`src/rtl/fwd_hazard_unit_if.sv`:
```
// Signal bundle between the ID/EX pipeline control (master) and the forwarding/hazard unit (slave).
// dbg_lu_wait/dbg_cnt expose the load-use sequencer state.
interface fwd_hazard_unit_if #(
    parameter int REG_AW  = 5,
    parameter int NUM_SRC = 2
);
    logic [NUM_SRC*REG_AW-1:0] rs_ex;
    logic [NUM_SRC*REG_AW-1:0] rs_id;
    logic [NUM_SRC-1:0]        rs_id_vld;
    logic [REG_AW-1:0]         rd_ex;
    logic                      regwrite_ex;
    logic                      memread_ex;
    logic [REG_AW-1:0]         rd_mem;
    logic                      regwrite_mem;
    logic                      memread_mem;
    logic [REG_AW-1:0]         rd_wb;
    logic                      regwrite_wb;
    logic                      long_issue;
    logic [REG_AW-1:0]         long_rd;
    logic                      long_done;
    logic [REG_AW-1:0]         long_done_rd;
    logic                      flush;
    logic [NUM_SRC*2-1:0]      fwd_sel;
    logic                      stall_id;
    logic                      bubble_ex;
    logic [1:0]                stall_cause;
    logic                      dbg_lu_wait;
    logic [2:0]                dbg_cnt;

    modport master (
        output rs_ex, rs_id, rs_id_vld, rd_ex, regwrite_ex, memread_ex,
               rd_mem, regwrite_mem, memread_mem, rd_wb, regwrite_wb,
               long_issue, long_rd, long_done, long_done_rd, flush,
        input  fwd_sel, stall_id, bubble_ex, stall_cause, dbg_lu_wait, dbg_cnt
    );

    modport slave (
        input  rs_ex, rs_id, rs_id_vld, rd_ex, regwrite_ex, memread_ex,
               rd_mem, regwrite_mem, memread_mem, rd_wb, regwrite_wb,
               long_issue, long_rd, long_done, long_done_rd, flush,
        output fwd_sel, stall_id, bubble_ex, stall_cause, dbg_lu_wait, dbg_cnt
    );
endinterface

```
`src/rtl/fwd_hazard_unit.sv`:
```
// EX operand forwarding (MEM over WB), load-use stall sequencing with extra load latency,
// and a per-register busy scoreboard for long-latency results.
module fwd_hazard_unit #(
    parameter int REG_AW   = 5,
    parameter int NUM_SRC  = 2,
    parameter int LOAD_LAT = 0
) (
    input  logic             clk,
    input  logic             rst_n,
    fwd_hazard_unit_if.slave hz
);
    localparam int         NREG = 2 ** REG_AW;
    localparam logic [2:0] LAT3 = 3'(LOAD_LAT);

    typedef enum logic {IDLE, LU_WAIT} lu_state_e;

    lu_state_e       state_q;
    logic [2:0]      cnt_q;
    logic [NREG-1:0] busy_q;
    logic [NREG-1:0] busy_d;
    logic            luh;
    logic            sbh;
    logic [1:0]      cause;
    logic            stall_any;
    logic            stall_w;
    logic            issue_ok;

    // A load sitting in MEM has no data yet, so it is skipped and the WB match may still apply.
    always_comb begin
        hz.fwd_sel = '0;
        for (int i = 0; i < NUM_SRC; i++) begin
            if (hz.regwrite_mem && (hz.rd_mem != '0) && !hz.memread_mem &&
                (hz.rd_mem == hz.rs_ex[i*REG_AW +: REG_AW]))
                hz.fwd_sel[2*i +: 2] = 2'b10;
            else if (hz.regwrite_wb && (hz.rd_wb != '0) &&
                     (hz.rd_wb == hz.rs_ex[i*REG_AW +: REG_AW]))
                hz.fwd_sel[2*i +: 2] = 2'b01;
        end
    end

    always_comb begin
        luh = 1'b0;
        sbh = 1'b0;
        for (int i = 0; i < NUM_SRC; i++) begin
            if (hz.rs_id_vld[i]) begin
                if (hz.rs_id[i*REG_AW +: REG_AW] == hz.rd_ex) luh = 1'b1;
                if (busy_q[hz.rs_id[i*REG_AW +: REG_AW]])     sbh = 1'b1;
            end
        end
        luh = luh && hz.memread_ex && hz.regwrite_ex && (hz.rd_ex != '0);
    end

    assign cause     = {sbh, luh || (state_q == LU_WAIT)};
    assign stall_any = |cause;
    assign stall_w   = stall_any && !hz.flush;

    assign hz.stall_cause = cause;
    assign hz.bubble_ex   = stall_any;
    assign hz.stall_id    = stall_w;
    assign hz.dbg_lu_wait = (state_q == LU_WAIT);
    assign hz.dbg_cnt     = cnt_q;

    // Issue is applied after completion so a same-cycle reissue of the register stays busy.
    always_comb begin
        busy_d   = busy_q;
        issue_ok = hz.long_issue && (hz.long_rd != '0) && !stall_w;
        if (hz.long_done) busy_d[hz.long_done_rd] = 1'b0;
        if (issue_ok)     busy_d[hz.long_rd]      = 1'b1;
        busy_d[0] = 1'b0;
    end

    always_ff @(posedge clk or negedge rst_n) begin
        if (!rst_n) begin
            state_q <= IDLE;
            cnt_q   <= '0;
            busy_q  <= '0;
        end else begin
            busy_q <= busy_d;
            if (hz.flush) begin
                state_q <= IDLE;
                cnt_q   <= '0;
            end else begin
                case (state_q)
                    IDLE: begin
                        if (luh && (LOAD_LAT > 0)) begin
                            state_q <= LU_WAIT;
                            cnt_q   <= LAT3;
                        end
                    end
                    LU_WAIT: begin
                        if (cnt_q == 3'd1) begin
                            state_q <= IDLE;
                            cnt_q   <= '0;
                        end else begin
                            cnt_q <= cnt_q - 3'd1;
                        end
                    end
                    default: begin
                        state_q <= IDLE;
                        cnt_q   <= '0;
                    end
                endcase
            end
        end
    end
endmodule
```
`src/flat_wrapper.sv`:
```
// flat-port wrapper written by rule: the top's interface ports become plain ports
module fwd_hazard_unit_flat 
#(
    parameter int REG_AW   = 5,
    parameter int NUM_SRC  = 2,
    parameter int LOAD_LAT = 0
)
  (clk, rst_n, hz_rs_ex, hz_rs_id, hz_rs_id_vld, hz_rd_ex, hz_regwrite_ex, hz_memread_ex, hz_rd_mem, hz_regwrite_mem, hz_memread_mem, hz_rd_wb, hz_regwrite_wb, hz_long_issue, hz_long_rd, hz_long_done, hz_long_done_rd, hz_flush, hz_fwd_sel, hz_stall_id, hz_bubble_ex, hz_stall_cause, hz_dbg_lu_wait, hz_dbg_cnt);
  fwd_hazard_unit_if #(.REG_AW(REG_AW), .NUM_SRC(NUM_SRC)) hz_i ();
  input  logic clk;
  input  logic rst_n;
  input wire logic [$bits(hz_i.rs_ex)-1:0] hz_rs_ex;
  input wire logic [$bits(hz_i.rs_id)-1:0] hz_rs_id;
  input wire logic [$bits(hz_i.rs_id_vld)-1:0] hz_rs_id_vld;
  input wire logic [$bits(hz_i.rd_ex)-1:0] hz_rd_ex;
  input wire logic [$bits(hz_i.regwrite_ex)-1:0] hz_regwrite_ex;
  input wire logic [$bits(hz_i.memread_ex)-1:0] hz_memread_ex;
  input wire logic [$bits(hz_i.rd_mem)-1:0] hz_rd_mem;
  input wire logic [$bits(hz_i.regwrite_mem)-1:0] hz_regwrite_mem;
  input wire logic [$bits(hz_i.memread_mem)-1:0] hz_memread_mem;
  input wire logic [$bits(hz_i.rd_wb)-1:0] hz_rd_wb;
  input wire logic [$bits(hz_i.regwrite_wb)-1:0] hz_regwrite_wb;
  input wire logic [$bits(hz_i.long_issue)-1:0] hz_long_issue;
  input wire logic [$bits(hz_i.long_rd)-1:0] hz_long_rd;
  input wire logic [$bits(hz_i.long_done)-1:0] hz_long_done;
  input wire logic [$bits(hz_i.long_done_rd)-1:0] hz_long_done_rd;
  input wire logic [$bits(hz_i.flush)-1:0] hz_flush;
  output wire logic [$bits(hz_i.fwd_sel)-1:0] hz_fwd_sel;
  output wire logic [$bits(hz_i.stall_id)-1:0] hz_stall_id;
  output wire logic [$bits(hz_i.bubble_ex)-1:0] hz_bubble_ex;
  output wire logic [$bits(hz_i.stall_cause)-1:0] hz_stall_cause;
  output wire logic [$bits(hz_i.dbg_lu_wait)-1:0] hz_dbg_lu_wait;
  output wire logic [$bits(hz_i.dbg_cnt)-1:0] hz_dbg_cnt;
  assign hz_i.rs_ex = hz_rs_ex;
  assign hz_i.rs_id = hz_rs_id;
  assign hz_i.rs_id_vld = hz_rs_id_vld;
  assign hz_i.rd_ex = hz_rd_ex;
  assign hz_i.regwrite_ex = hz_regwrite_ex;
  assign hz_i.memread_ex = hz_memread_ex;
  assign hz_i.rd_mem = hz_rd_mem;
  assign hz_i.regwrite_mem = hz_regwrite_mem;
  assign hz_i.memread_mem = hz_memread_mem;
  assign hz_i.rd_wb = hz_rd_wb;
  assign hz_i.regwrite_wb = hz_regwrite_wb;
  assign hz_i.long_issue = hz_long_issue;
  assign hz_i.long_rd = hz_long_rd;
  assign hz_i.long_done = hz_long_done;
  assign hz_i.long_done_rd = hz_long_done_rd;
  assign hz_i.flush = hz_flush;
  assign hz_fwd_sel = hz_i.fwd_sel;
  assign hz_stall_id = hz_i.stall_id;
  assign hz_bubble_ex = hz_i.bubble_ex;
  assign hz_stall_cause = hz_i.stall_cause;
  assign hz_dbg_lu_wait = hz_i.dbg_lu_wait;
  assign hz_dbg_cnt = hz_i.dbg_cnt;
  fwd_hazard_unit #(.REG_AW(REG_AW), .NUM_SRC(NUM_SRC), .LOAD_LAT(LOAD_LAT)) u_core (.clk(clk), .rst_n(rst_n), .hz(hz_i));
endmodule
```
`config.mk`:
```
export PLATFORM = ihp-sg13g2
export DESIGN_NAME = fwd_hazard_unit_flat
export DESIGN_NICKNAME = d
export VERILOG_FILES = /design/src/rtl/fwd_hazard_unit_if.sv /design/src/rtl/fwd_hazard_unit.sv /design/src/flat_wrapper.sv
export SDC_FILE = /design/constraint.sdc
export NUM_CORES = 1
export LEC_CHECK = 0
export BUFFER_PORTS_ARGS = -buffer_cell sg13g2_buf_2
export CORE_MARGIN = 22
export CORE_UTILIZATION = 25
export CTS_CLUSTER_SIZE = 6
export DETAILED_ROUTE_END_ITERATION = 8
export GPL_ROUTABILITY_DRIVEN = 0
export PLACE_DENSITY = 0.47
export SLEW_MARGIN = 20
export SYNTH_ARGS = -nofsm -noshare
export SYNTH_HDL_FRONTEND = slang
export SYNTH_SLANG_ARGS = --single-unit
```
`constraint.sdc`:
```
create_clock -name clk -period 3.3 [get_ports clk]
set_input_delay 0.165 -clock clk [delete_from_list [all_inputs] [get_ports clk]]
set_output_delay 0.165 -clock clk [all_outputs]
set_load 0.03 [all_outputs]
```
# Word level (Yosys, flattened, before mapping)
# Cells that the tools add are included.
[word_totals]
in_bits = 57
ff_bits = 35
output_inout_bits = 12
elab_cells = 73
[classes]
n_reduce_logical = 25
add_sub_neg = 1
mux = 28
bitwise = 3
order_cmp = 6
eq_ne = 7
[op_table]
columns = ["op", "count"]
rows = [
  ["32-bit two-way mux", 2],
  ["32-bit AND", 1],
  ["32-bit NOT", 1],
  ["32-bit OR", 1],
  ["5-bit == test", 6],
  ["5-bit by 6-bit less-than comparator with 1-bit output (second input constant)", 4],
  ["5-bit nonzero test", 4],
  ["1-bit two-way mux", 17],
  ["1-bit logical AND", 15],
  ["1-bit binary-select mux with 5-bit select", 2],
  ["1-bit demux with 5-bit select", 2],
  ["5-bit by 1-bit greater-or-equal comparator with 1-bit output (second input constant)", 2],
  ["3-bit two-way mux", 3],
  ["2-bit two-way mux", 2],
  ["3-bit by 1-bit == test with 1-bit output (second input constant)", 1],
  ["1-bit zero test", 3],
  ["3-bit by 1-bit subtractor with 3-bit output (second input constant)", 1],
  ["2-bit nonzero test", 1],
  ["2-bit OR reduction", 1],
  ["1-bit logical OR", 1],
]

# Longest topological paths before layout
# Gate-level depths: netlist of the first run.
[depth]
word_depth = 14
ltp_mapped = 10
ltp_nobuf = 6

# Worst setup path before layout of the first run
# OpenSTA, ideal clock, no wires.
[synth_timing]
path_type = "input-to-output"
startpoint = "input hz_rs_id[6]"
endpoint = "output hz_stall_id"
setup_slack_ns = 1.765
stages = 9
n_path_buf = 3
arrival_time_ns = 1.370
required_ns = 3.135
cell_sequence = "buf_16 > xor2_1 > nor4_2 > a22oi_1 > o21ai_1 > a22oi_1 > buf_8 > buf_16 > nand2_1"
[synth_via]
elab_chain_len = 9
word_cells_on_any_way = 13
cone_classes = "1 x eq/ne; 6 x mux; 6 x reduce/logical"
[synth_lines]
columns = ["element", "line_no", "rtl"]
rows = [
  ["from (decl)", "flat_wrapper.sv:13", "input wire logic [$bits(hz_i.rs_id)-1:0] hz_rs_id;"],
  ["5-bit == test", "fwd_hazard_unit.sv:46", "if (hz.rs_id[i*REG_AW +: REG_AW] == hz.rd_ex) luh = 1'b1;"],
  ["1-bit two-way mux", "fwd_hazard_unit.sv:46", ""],
  ["1-bit two-way mux", "fwd_hazard_unit.sv:45", "if (hz.rs_id_vld[i]) begin"],
  ["1-bit logical AND (3 in series)", "fwd_hazard_unit.sv:50", "luh = luh && hz.memread_ex && hz.regwrite_ex && (hz.rd_ex != '0);"],
  ["1-bit logical OR", "fwd_hazard_unit.sv:53", "assign cause = {sbh, luh || (state_q == LU_WAIT)};"],
  ["net hz_stall_cause[0]", "flat_wrapper.sv:31", "output wire logic [$bits(hz_i.stall_cause)-1:0] hz_stall_cause;"],
  ["2-bit OR reduction", "fwd_hazard_unit.sv:54", "assign stall_any = |cause;"],
  ["1-bit logical AND", "fwd_hazard_unit.sv:55", "assign stall_w = stall_any && !hz.flush;"],
  ["to (decl)", "flat_wrapper.sv:29", "output wire logic [$bits(hz_i.stall_id)-1:0] hz_stall_id;"],
]
# The timed path passes the listed nets, and every way through them passes these cells. The select of a mux whose other input is x is not followed.

# Worst setup path after layout of the first run
[layout_timing]
startpoint = "input hz_rs_id[2]"
endpoint = "register u_core.busy_q[2]"
[layout_via]
elab_chain_len = 14
word_cells_on_any_way = 20
cone_classes = "1 x eq/ne; 11 x mux; 8 x reduce/logical"
[layout_lines]
columns = ["element", "line_no", "rtl"]
rows = [
  ["parallel branches: the longest is 9 deep, another holds 1-bit binary-select mux with 5-bit select", "n/a", ""],
  ["2-bit OR reduction (*)", "fwd_hazard_unit.sv:54", ""],
  ["1-bit logical AND (*)", "fwd_hazard_unit.sv:55", ""],
  ["1-bit zero test (*)", "fwd_hazard_unit.sv:66", "issue_ok = hz.long_issue && (hz.long_rd != '0) && !stall_w;"],
  ["1-bit logical AND (*)", "fwd_hazard_unit.sv:66", ""],
  ["32-bit two-way mux (*)", "fwd_hazard_unit.sv:68", "if (issue_ok) busy_d[hz.long_rd] = 1'b1;"],
  ["net u_core.busy_d[2]", "fwd_hazard_unit.sv:20", "logic [NREG-1:0] busy_d;"],
  ["to (signal assigned)", "fwd_hazard_unit.sv:78", "busy_q <= busy_d;"],
  ["to (decl)", "fwd_hazard_unit.sv:19", "logic [NREG-1:0] busy_q;"],
]
# Mark *: on every way through the listed nets, which the timed path passes. The select of a mux whose other input is x is not followed.
# A chain may end at the register's enable or synchronous reset.

==> flow_metrics.env, run 1 <==
export IMPL_rsz0062_at_grt="false"
export IMPL_hold_path_class="input pin to register"
export IMPL_cts_resized_gates=0
export IMPL_metal2_usage_pct=12.0
export IMPL_io_pins=69
export IMPL_ant_nets=0
export IMPL_post_route_period_util_pct=55.3
export IMPL_n_fill_cell=1645
export IMPL_cts_buffer_depth=2
export IMPL_seq_area_sq_um=1710
export IMPL_max_freq_mhz=548
export IMPL_arrival_ps=1870
export IMPL_postSynthAreaPerCell_sq_um=15.1
export IMPL_cts_tree="done"
export IMPL_num_rows=40
export IMPL_worst_slew_pin_slew_ps=772
export IMPL_numCtsBuffers=9
export IMPL_die_h_microns=197
export IMPL_hold_depth=2
export IMPL_worst_slack_ps=1480
export IMPL_crit_path_start_kind="input pin"
export IMPL_cp_required_ps=3350
export IMPL_drive_above_1_share_pct=17.9
export IMPL_htreeDepth=3
export IMPL_taps=0
export IMPL_first_pass_iters=4
export IMPL_grt_first_pass_wirelength_microns=21100
export IMPL_via_per_inst=6.30
export IMPL_numPortBuffers=68
export IMPL_initial_core_util_pct=25.4
export IMPL_die_area_sq_um=38800
export IMPL_postCtsHoldBufs=0
export IMPL_setup_tns_ps=0
export IMPL_clock_sinks=35
export IMPL_cts_root_buf="buf_8"
export IMPL_synth_fp_nets=446
export IMPL_wl_per_cell_microns=30.0
export IMPL_post_cts_setup_buffers=0
export IMPL_grt_total_usage_pct=4.82
export IMPL_multi_input_area_sq_um=3310
export IMPL_vdd_ir_drop_max_v=0.00349
export IMPL_grt_busiest_layer="Metal2"
export IMPL_max_cap_viol_count=0
export IMPL_drt_iter0_markers=207
export IMPL_cp_end_kind="register"
export IMPL_clkLatencyLatePin_ps=170
export IMPL_dr_total_vias=2947
export IMPL_synth_distinct_cells=32
export IMPL_powerDensity_nw_per_um2=220
export IMPL_slew_headroom_pct=69.2
export IMPL_leakagePower_nw=1070
export IMPL_die_w_microns=197
export IMPL_final_hold_violation_count=0
export IMPL_grt_pass1_vias=3063
export IMPL_ys_seq_elements=35
export IMPL_yosys_warnings=1
export IMPL_area_growth_syn_to_layout_pct=7.43
export IMPL_slew_violations=0
export IMPL_ys_seq_area_share_pct=29.3
export IMPL_routed_wirelength_microns=14000
export IMPL_final_min_clock_period_ps=1820
export IMPL_clkTransAtPathRegs_ps=30
export IMPL_drc=0
export IMPL_grt_max_degree=9
export IMPL_final_common_cell="buf_2"
export IMPL_path_class="input pin to register"
export IMPL_grt_ovfl_total=0
export IMPL_critPathMaxFanout=8
export IMPL_r2r_cells=8
export IMPL_grt_metal4_usage_pct=0
export IMPL_final_cell_mix="68 x buf_2, 62 x a21oi_1, 50 x inv_1"
export IMPL_dp_hpwl_microns=11700
export IMPL_fin_skew_ps=3.23
export IMPL_drv_fanout=0
export IMPL_nNetsFinal=522
export IMPL_synth_area_sq_um=5860
export IMPL_diodes=0
export IMPL_status="finished, final reports clean"
export IMPL_setup_violations_final=0
export IMPL_antenna_found_initial=0
export IMPL_post_place_ws_ps=1320
export IMPL_synth_cells=389
export IMPL_gr_usage_metal3_pct=7.77
export IMPL_core_area_sq_um=23100
==> registers in the layout (all words and copies together) (netlist names) <==
name                   flops
u_core.hz.dbg_cnt          3
u_core.hz.dbg_lu_wait      1
u_core.busy_q             31
==> cell type report <==
cell class / instances / area share [%]
Clock buffer: 9 / 3.37
Timing Repair Buffer: 91 / 12.5
Sequential cell: 35 / 27.2
Inverter: 45 / 3.89
Clock inverter: 5 / 0.433
Multi-Input combinational cell: 283 / 52.6
==> critical path: stages <==
cell and delay [ps]:
buf_2 90, buf_1 290, mux4_1 240, nor2_1 40, nor4_1 150, or3_1 130
buf_1 170, buf_1 190, buf_1 190, a21oi_1 110, a21o_1 130
==> cell families after synthesis <==
logic type                synth area share [%]
and+or+nand+nor                           19.0
muxes                                     10.9
buffers and inverters                     14.2
DFF                                       29.3
AOI/OAI and AO/OA                         18.4
xor gates and xnor gates                  8.18
==> metal layers <==
| metal | wire [microns] | up-vias | part of all wire (%) |
|---|---|---|---|
| Metal1 | - | 1519 | - |
| Metal2 | 7390 | 1375 | 53 |
| Metal3 | 6390 | 53 | 46 |
| Metal4 | 256 | 0 | 1.8 |
| Metal5 | 0 | - | 0 |
==> power breakdown <==
| group | total (mW) | internal, mW | switching, mW |
|---|---|---|---|
| combinational | 0.315 | 0.162 | 0.153 |
| clock | 0.328 | 0.204 | 0.122 |
| sequential | 0.740 | 0.685 | 0.0551 |
==> cells in the mapped netlist <==
master | number | share of area, %
and3_1 | 11 | 2.4
buf_16 | 6 | 4.6
xnor2_1 | 10 | 2.5
nand2b_1 | 4 | 0.62
a22oi_1 | 4 | 0.74
buf_4 | 5 | 1.2
nor3_1 | 18 | 2.8
buf_2 | 2 | 0.31
nor4_2 | 2 | 0.74
buf_1 | 5 | 0.62
nor4_1 | 6 | 1.1
o21ai_1 | 4 | 0.62
and2_1 | 5 | 0.77
nor2b_1 | 7 | 1.1
mux2_1 | 12 | 3.7
dfrbpq_1 | 35 | 29
inv_1 | 45 | 4.2
or3_1 | 1 | 0.22
a21oi_1 | 62 | 9.6
buf_8 | 8 | 3.2
mux4_1 | 9 | 5.9
a221oi_1 | 2 | 0.50
a21o_1 | 32 | 6.9
xor2_1 | 23 | 5.7
nor3_2 | 1 | 0.28
or2_1 | 2 | 0.31
nor2_1 | 14 | 1.7
nand3_1 | 6 | 0.93
mux2_2 | 4 | 1.4
or4_1 | 4 | 0.99
nand2_1 | 39 | 4.8
nand4_1 | 1 | 0.19
==> metrics by stage <==
| step | hold WS [ps] | utilization [%] | instance area, sq um | total power, mW | cells |
|---|---|---|---|---|---|
| floorplan | 262 | - | 5860 | 0.978 | 389 |
| global placement | 313 | 26.2 | 6050 | 1.06 | 454 |
| detailed placement | 314 | 26.2 | 6050 | 1.06 | 454 |
| CTS | 184 | 27.3 | 6290 | 1.39 | 468 |
| global route | 191 | 27.3 | 6290 | 1.45 | 468 |
| finish | 189 | 27.3 | 6290 | 1.38 | 468 |
==> worst paths after layout <==
check                                      start              endpoint  slack (ps)
max                                  hz_rs_id[2]      u_core.busy_q[2]        1480
min                                     hz_flush  u_core.hz.dbg_cnt[0]         190
max reg2reg                     u_core.busy_q[9]     u_core.busy_q[31]        1660
min reg2reg                u_core.hz.dbg_lu_wait  u_core.hz.dbg_cnt[0]         320
max in group asynchronous                  rst_n  u_core.hz.dbg_cnt[1]        2600
min in group asynchronous                  rst_n      u_core.busy_q[2]         210
(Power assumes the default switching activity.)
==> inputs of run 2 (changes only) <==
ABC_AREA = 1   (was unset)
PLACE_DENSITY = 0.49   (was 0.47)
clock period = 1.5 ns   (was 3.3 ns; I/O delays follow)
==> flow_metrics.env, run 2 <==
export IMPL_status="finished, final reports clean"
export IMPL_yosys_area_top_type_share_pct=32.7
export IMPL_largest_reg_flops=31
export IMPL_die_area_sq_um=35700
export IMPL_synth_fp_nets=479
export IMPL_dr_total_vias=3137
export IMPL_leakagePower_nw=921
export IMPL_cp_required_ps=1550
export IMPL_n_fill_cell=1464
export IMPL_clkLatencyLatePin_ps=170
export IMPL_worst_slew_pin_slew_ps=425
export IMPL_synthTopCellsByArea="dfrbpq_1 33%, nand2_1 13%, nand3_1 12%"
export IMPL_hold_depth=2
export IMPL_max_freq_mhz=704
export IMPL_finish_utilization_pct=30.5
export IMPL_final_cell_mix="92 x nand2_1, 72 x nand3_1, 68 x buf_2"
export IMPL_taps=0
export IMPL_antenna_found_initial=0
export IMPL_cp_end_kind="register"
export IMPL_vdd_ir_drop_max_v=0.0129
export IMPL_path_depth=16
export IMPL_grt_ovfl_total=0
export IMPL_via_per_inst=5.95
export IMPL_final_common_cell="nand2_1"
export IMPL_synth_distinct_cells=25
export IMPL_regToRegStartpoint="u_core.busy_q[7]"
export IMPL_synth_cells=422
export IMPL_powerDensity_nw_per_um2=475
export IMPL_largest_register="u_core.busy_q"
export IMPL_final_hold_violation_count=0
export IMPL_min_from="hz_flush"
export IMPL_hold_path_class="input pin to register"
export IMPL_area_growth_syn_to_layout_pct=20.8
export IMPL_drive_above_1_share_pct=24.7
export IMPL_clock_sinks=35
export IMPL_drt_iter0_markers=91
export IMPL_yosysTopAreaCell="dfrbpq_1"
export IMPL_crit_path_start_kind="register"
export IMPL_routed_wirelength_microns=14400
export IMPL_yosys_warnings=1
export IMPL_grt_first_pass_wirelength_microns=21900
export IMPL_crit_start="u_core.busy_q[7]"
export IMPL_cts_buffer_depth=2
export IMPL_cts_root_buf="buf_8"
export IMPL_numCtsBuffers=9
export IMPL_netlist_top_cells_count="95 x nand2_1, 72 x nand3_1, 45 x o21ai_1"
export IMPL_crit_chain="nand2_1 > nand2_2 > nand2_1 > nand3_1 > nand2_1 > nand2b_1 > nor2_2 > nor2b_2 > nand2_2 > nand3_1 > buf_4 > a21oi_2 > buf_8 > buf_8 > nand4_1 > nand2_1"
export IMPL_critPathMaxFanout=5
export IMPL_io_pins=69
export IMPL_wl_per_cell_microns=27.2
export IMPL_grt_max_degree=9
export IMPL_dp_hpwl_microns=12100
export IMPL_cts_tree="done"
export IMPL_worst_slack_ps=79.2
export IMPL_slowest_delay_ps=200
export IMPL_ys_seq_area_share_pct=32.7
export IMPL_clkTransAtPathRegs_ps=30
export IMPL_r2r_cells=16
export IMPL_ys_flop_type="dfrbpq_1"
export IMPL_grt_total_usage_pct=5.43
export IMPL_ant_nets=0
export IMPL_die_w_microns=189
export IMPL_hold_ws_ps=42.0
export IMPL_die_h_microns=189
export IMPL_ys_seq_elements=35
export IMPL_initial_core_util_pct=25.3
export IMPL_slew_headroom_pct=83.0
export IMPL_diodes=0
export IMPL_synth_most_common_cell="nand2_1"
export IMPL_slew_violations=0
export IMPL_final_min_clock_period_ps=1420
export IMPL_arrival_ps=1470
export IMPL_numPortBuffers=68
export IMPL_synth_area_sq_um=5250
export IMPL_path_class="register to register"
export IMPL_first_pass_iters=4
export IMPL_post_route_period_util_pct=94.7
export IMPL_setup_violations_final=0
export IMPL_path_delay_family="simple AND/OR/NAND/NOR gates"
export IMPL_grt_pass1_vias=3216
export IMPL_num_rows=38
export IMPL_nNetsFinal=581
export IMPL_postCtsHoldBufs=0
export IMPL_rsz0062_at_grt="true"
export IMPL_fin_skew_ps=3.18
export IMPL_htreeDepth=3
export IMPL_core_area_sq_um=20800
export IMPL_drv_fanout=0
export IMPL_post_place_ws_ps=-38.8
export IMPL_cpMostUsedCell="nand2_1"
export IMPL_cpMaxStageDelayCell="dfrbpq_2"
export IMPL_drc=0
export IMPL_cp_num_buf_inv=3
export IMPL_max_cap_viol_count=0
export IMPL_postSynthAreaPerCell_sq_um=12.4
[run 2: changes by cell type in the layout (fill, tap and decap cells not counted), sizes merged, moves of 10 or more]
| cell | change |
|---|---|
| a21o | -32 |
| nand2 | +61 |
| and3 | -11 |
| xor2 | -14 |
| buf | +16 |
| nand4 | +10 |
| a21oi | -48 |
| nand3 | +66 |
| mux2 | -16 |
| o21ai | +41 |
[run 2: what timing repair did]
action                     in CTS  in global routing
setup buffers                   0                  7
hold endpoints to repair        0                  0
setup endpoints to repair       0                 32
resized for setup               0                 37
[run 2: area by class of cell]
| class | instances | area, sq um | area share, % |
|---|---|---|---|
| clock buffers | 9 | 212 | 3.35 |
| repair buffers | 107 | 1080 | 17.0 |
| clock inverters | 5 | 27.2 | 0.429 |
| multi-input cells | 324 | 2980 | 46.9 |
| inverters | 47 | 308 | 4.87 |
| flip-flops and latches | 35 | 1740 | 27.4 |
[run 2: kinds of logic after synthesis]
logic type	after synthesis	synth area share, %
AND/OR/NAND/NOR	237	38.0
XOR/XNOR	28	7.75
AO/OA/AOI/OAI	59	10.3
buffers and inverters	63	11.3
flip-flops	35	32.7
[run 2: per-stage QoR]
stage                     power, mW  instance area (sq um)  setup TNS, ps  instances
after floorplan                1.99                   5250              0        422
after global placement         2.24                   5890          -53.0        507
after detailed placement       2.24                   5890           -301        507
after CTS                      2.96                   6130              0        521
after global routing           3.16                   6340           -497        527
final                          3.01                   6340              0        527
[run 2: per-layer routing]
metal   vias to the layer above  wire, microns  part of all wire (%)  track usage (%)
Metal2                     1443           7170                    50             13.0
Metal3                       63           6840                    48             9.10
Metal1                     1631              -                     -                -
Metal4                        0            347                   2.4                0
Metal5                        -              0                     0                0
[run 2: final timing paths]
check	slack, ps	endpoint
max in group asynchronous	860	u_core.busy_q[4]
hold reg to reg	300	u_core.busy_q[20]
min in group asynchronous	140	u_core.busy_q[24]
setup reg to reg	80	u_core.busy_q[7]
setup / recovery	80	u_core.busy_q[7]
hold / removal	40	u_core.hz.dbg_cnt[0]
[run 2: where the power goes]
group          internal, mW  total (mW)  switching [mW]
registers              1.54        1.66           0.112
clock network         0.450       0.711           0.261
logic                 0.277       0.642           0.364
total                  2.27        3.01           0.737
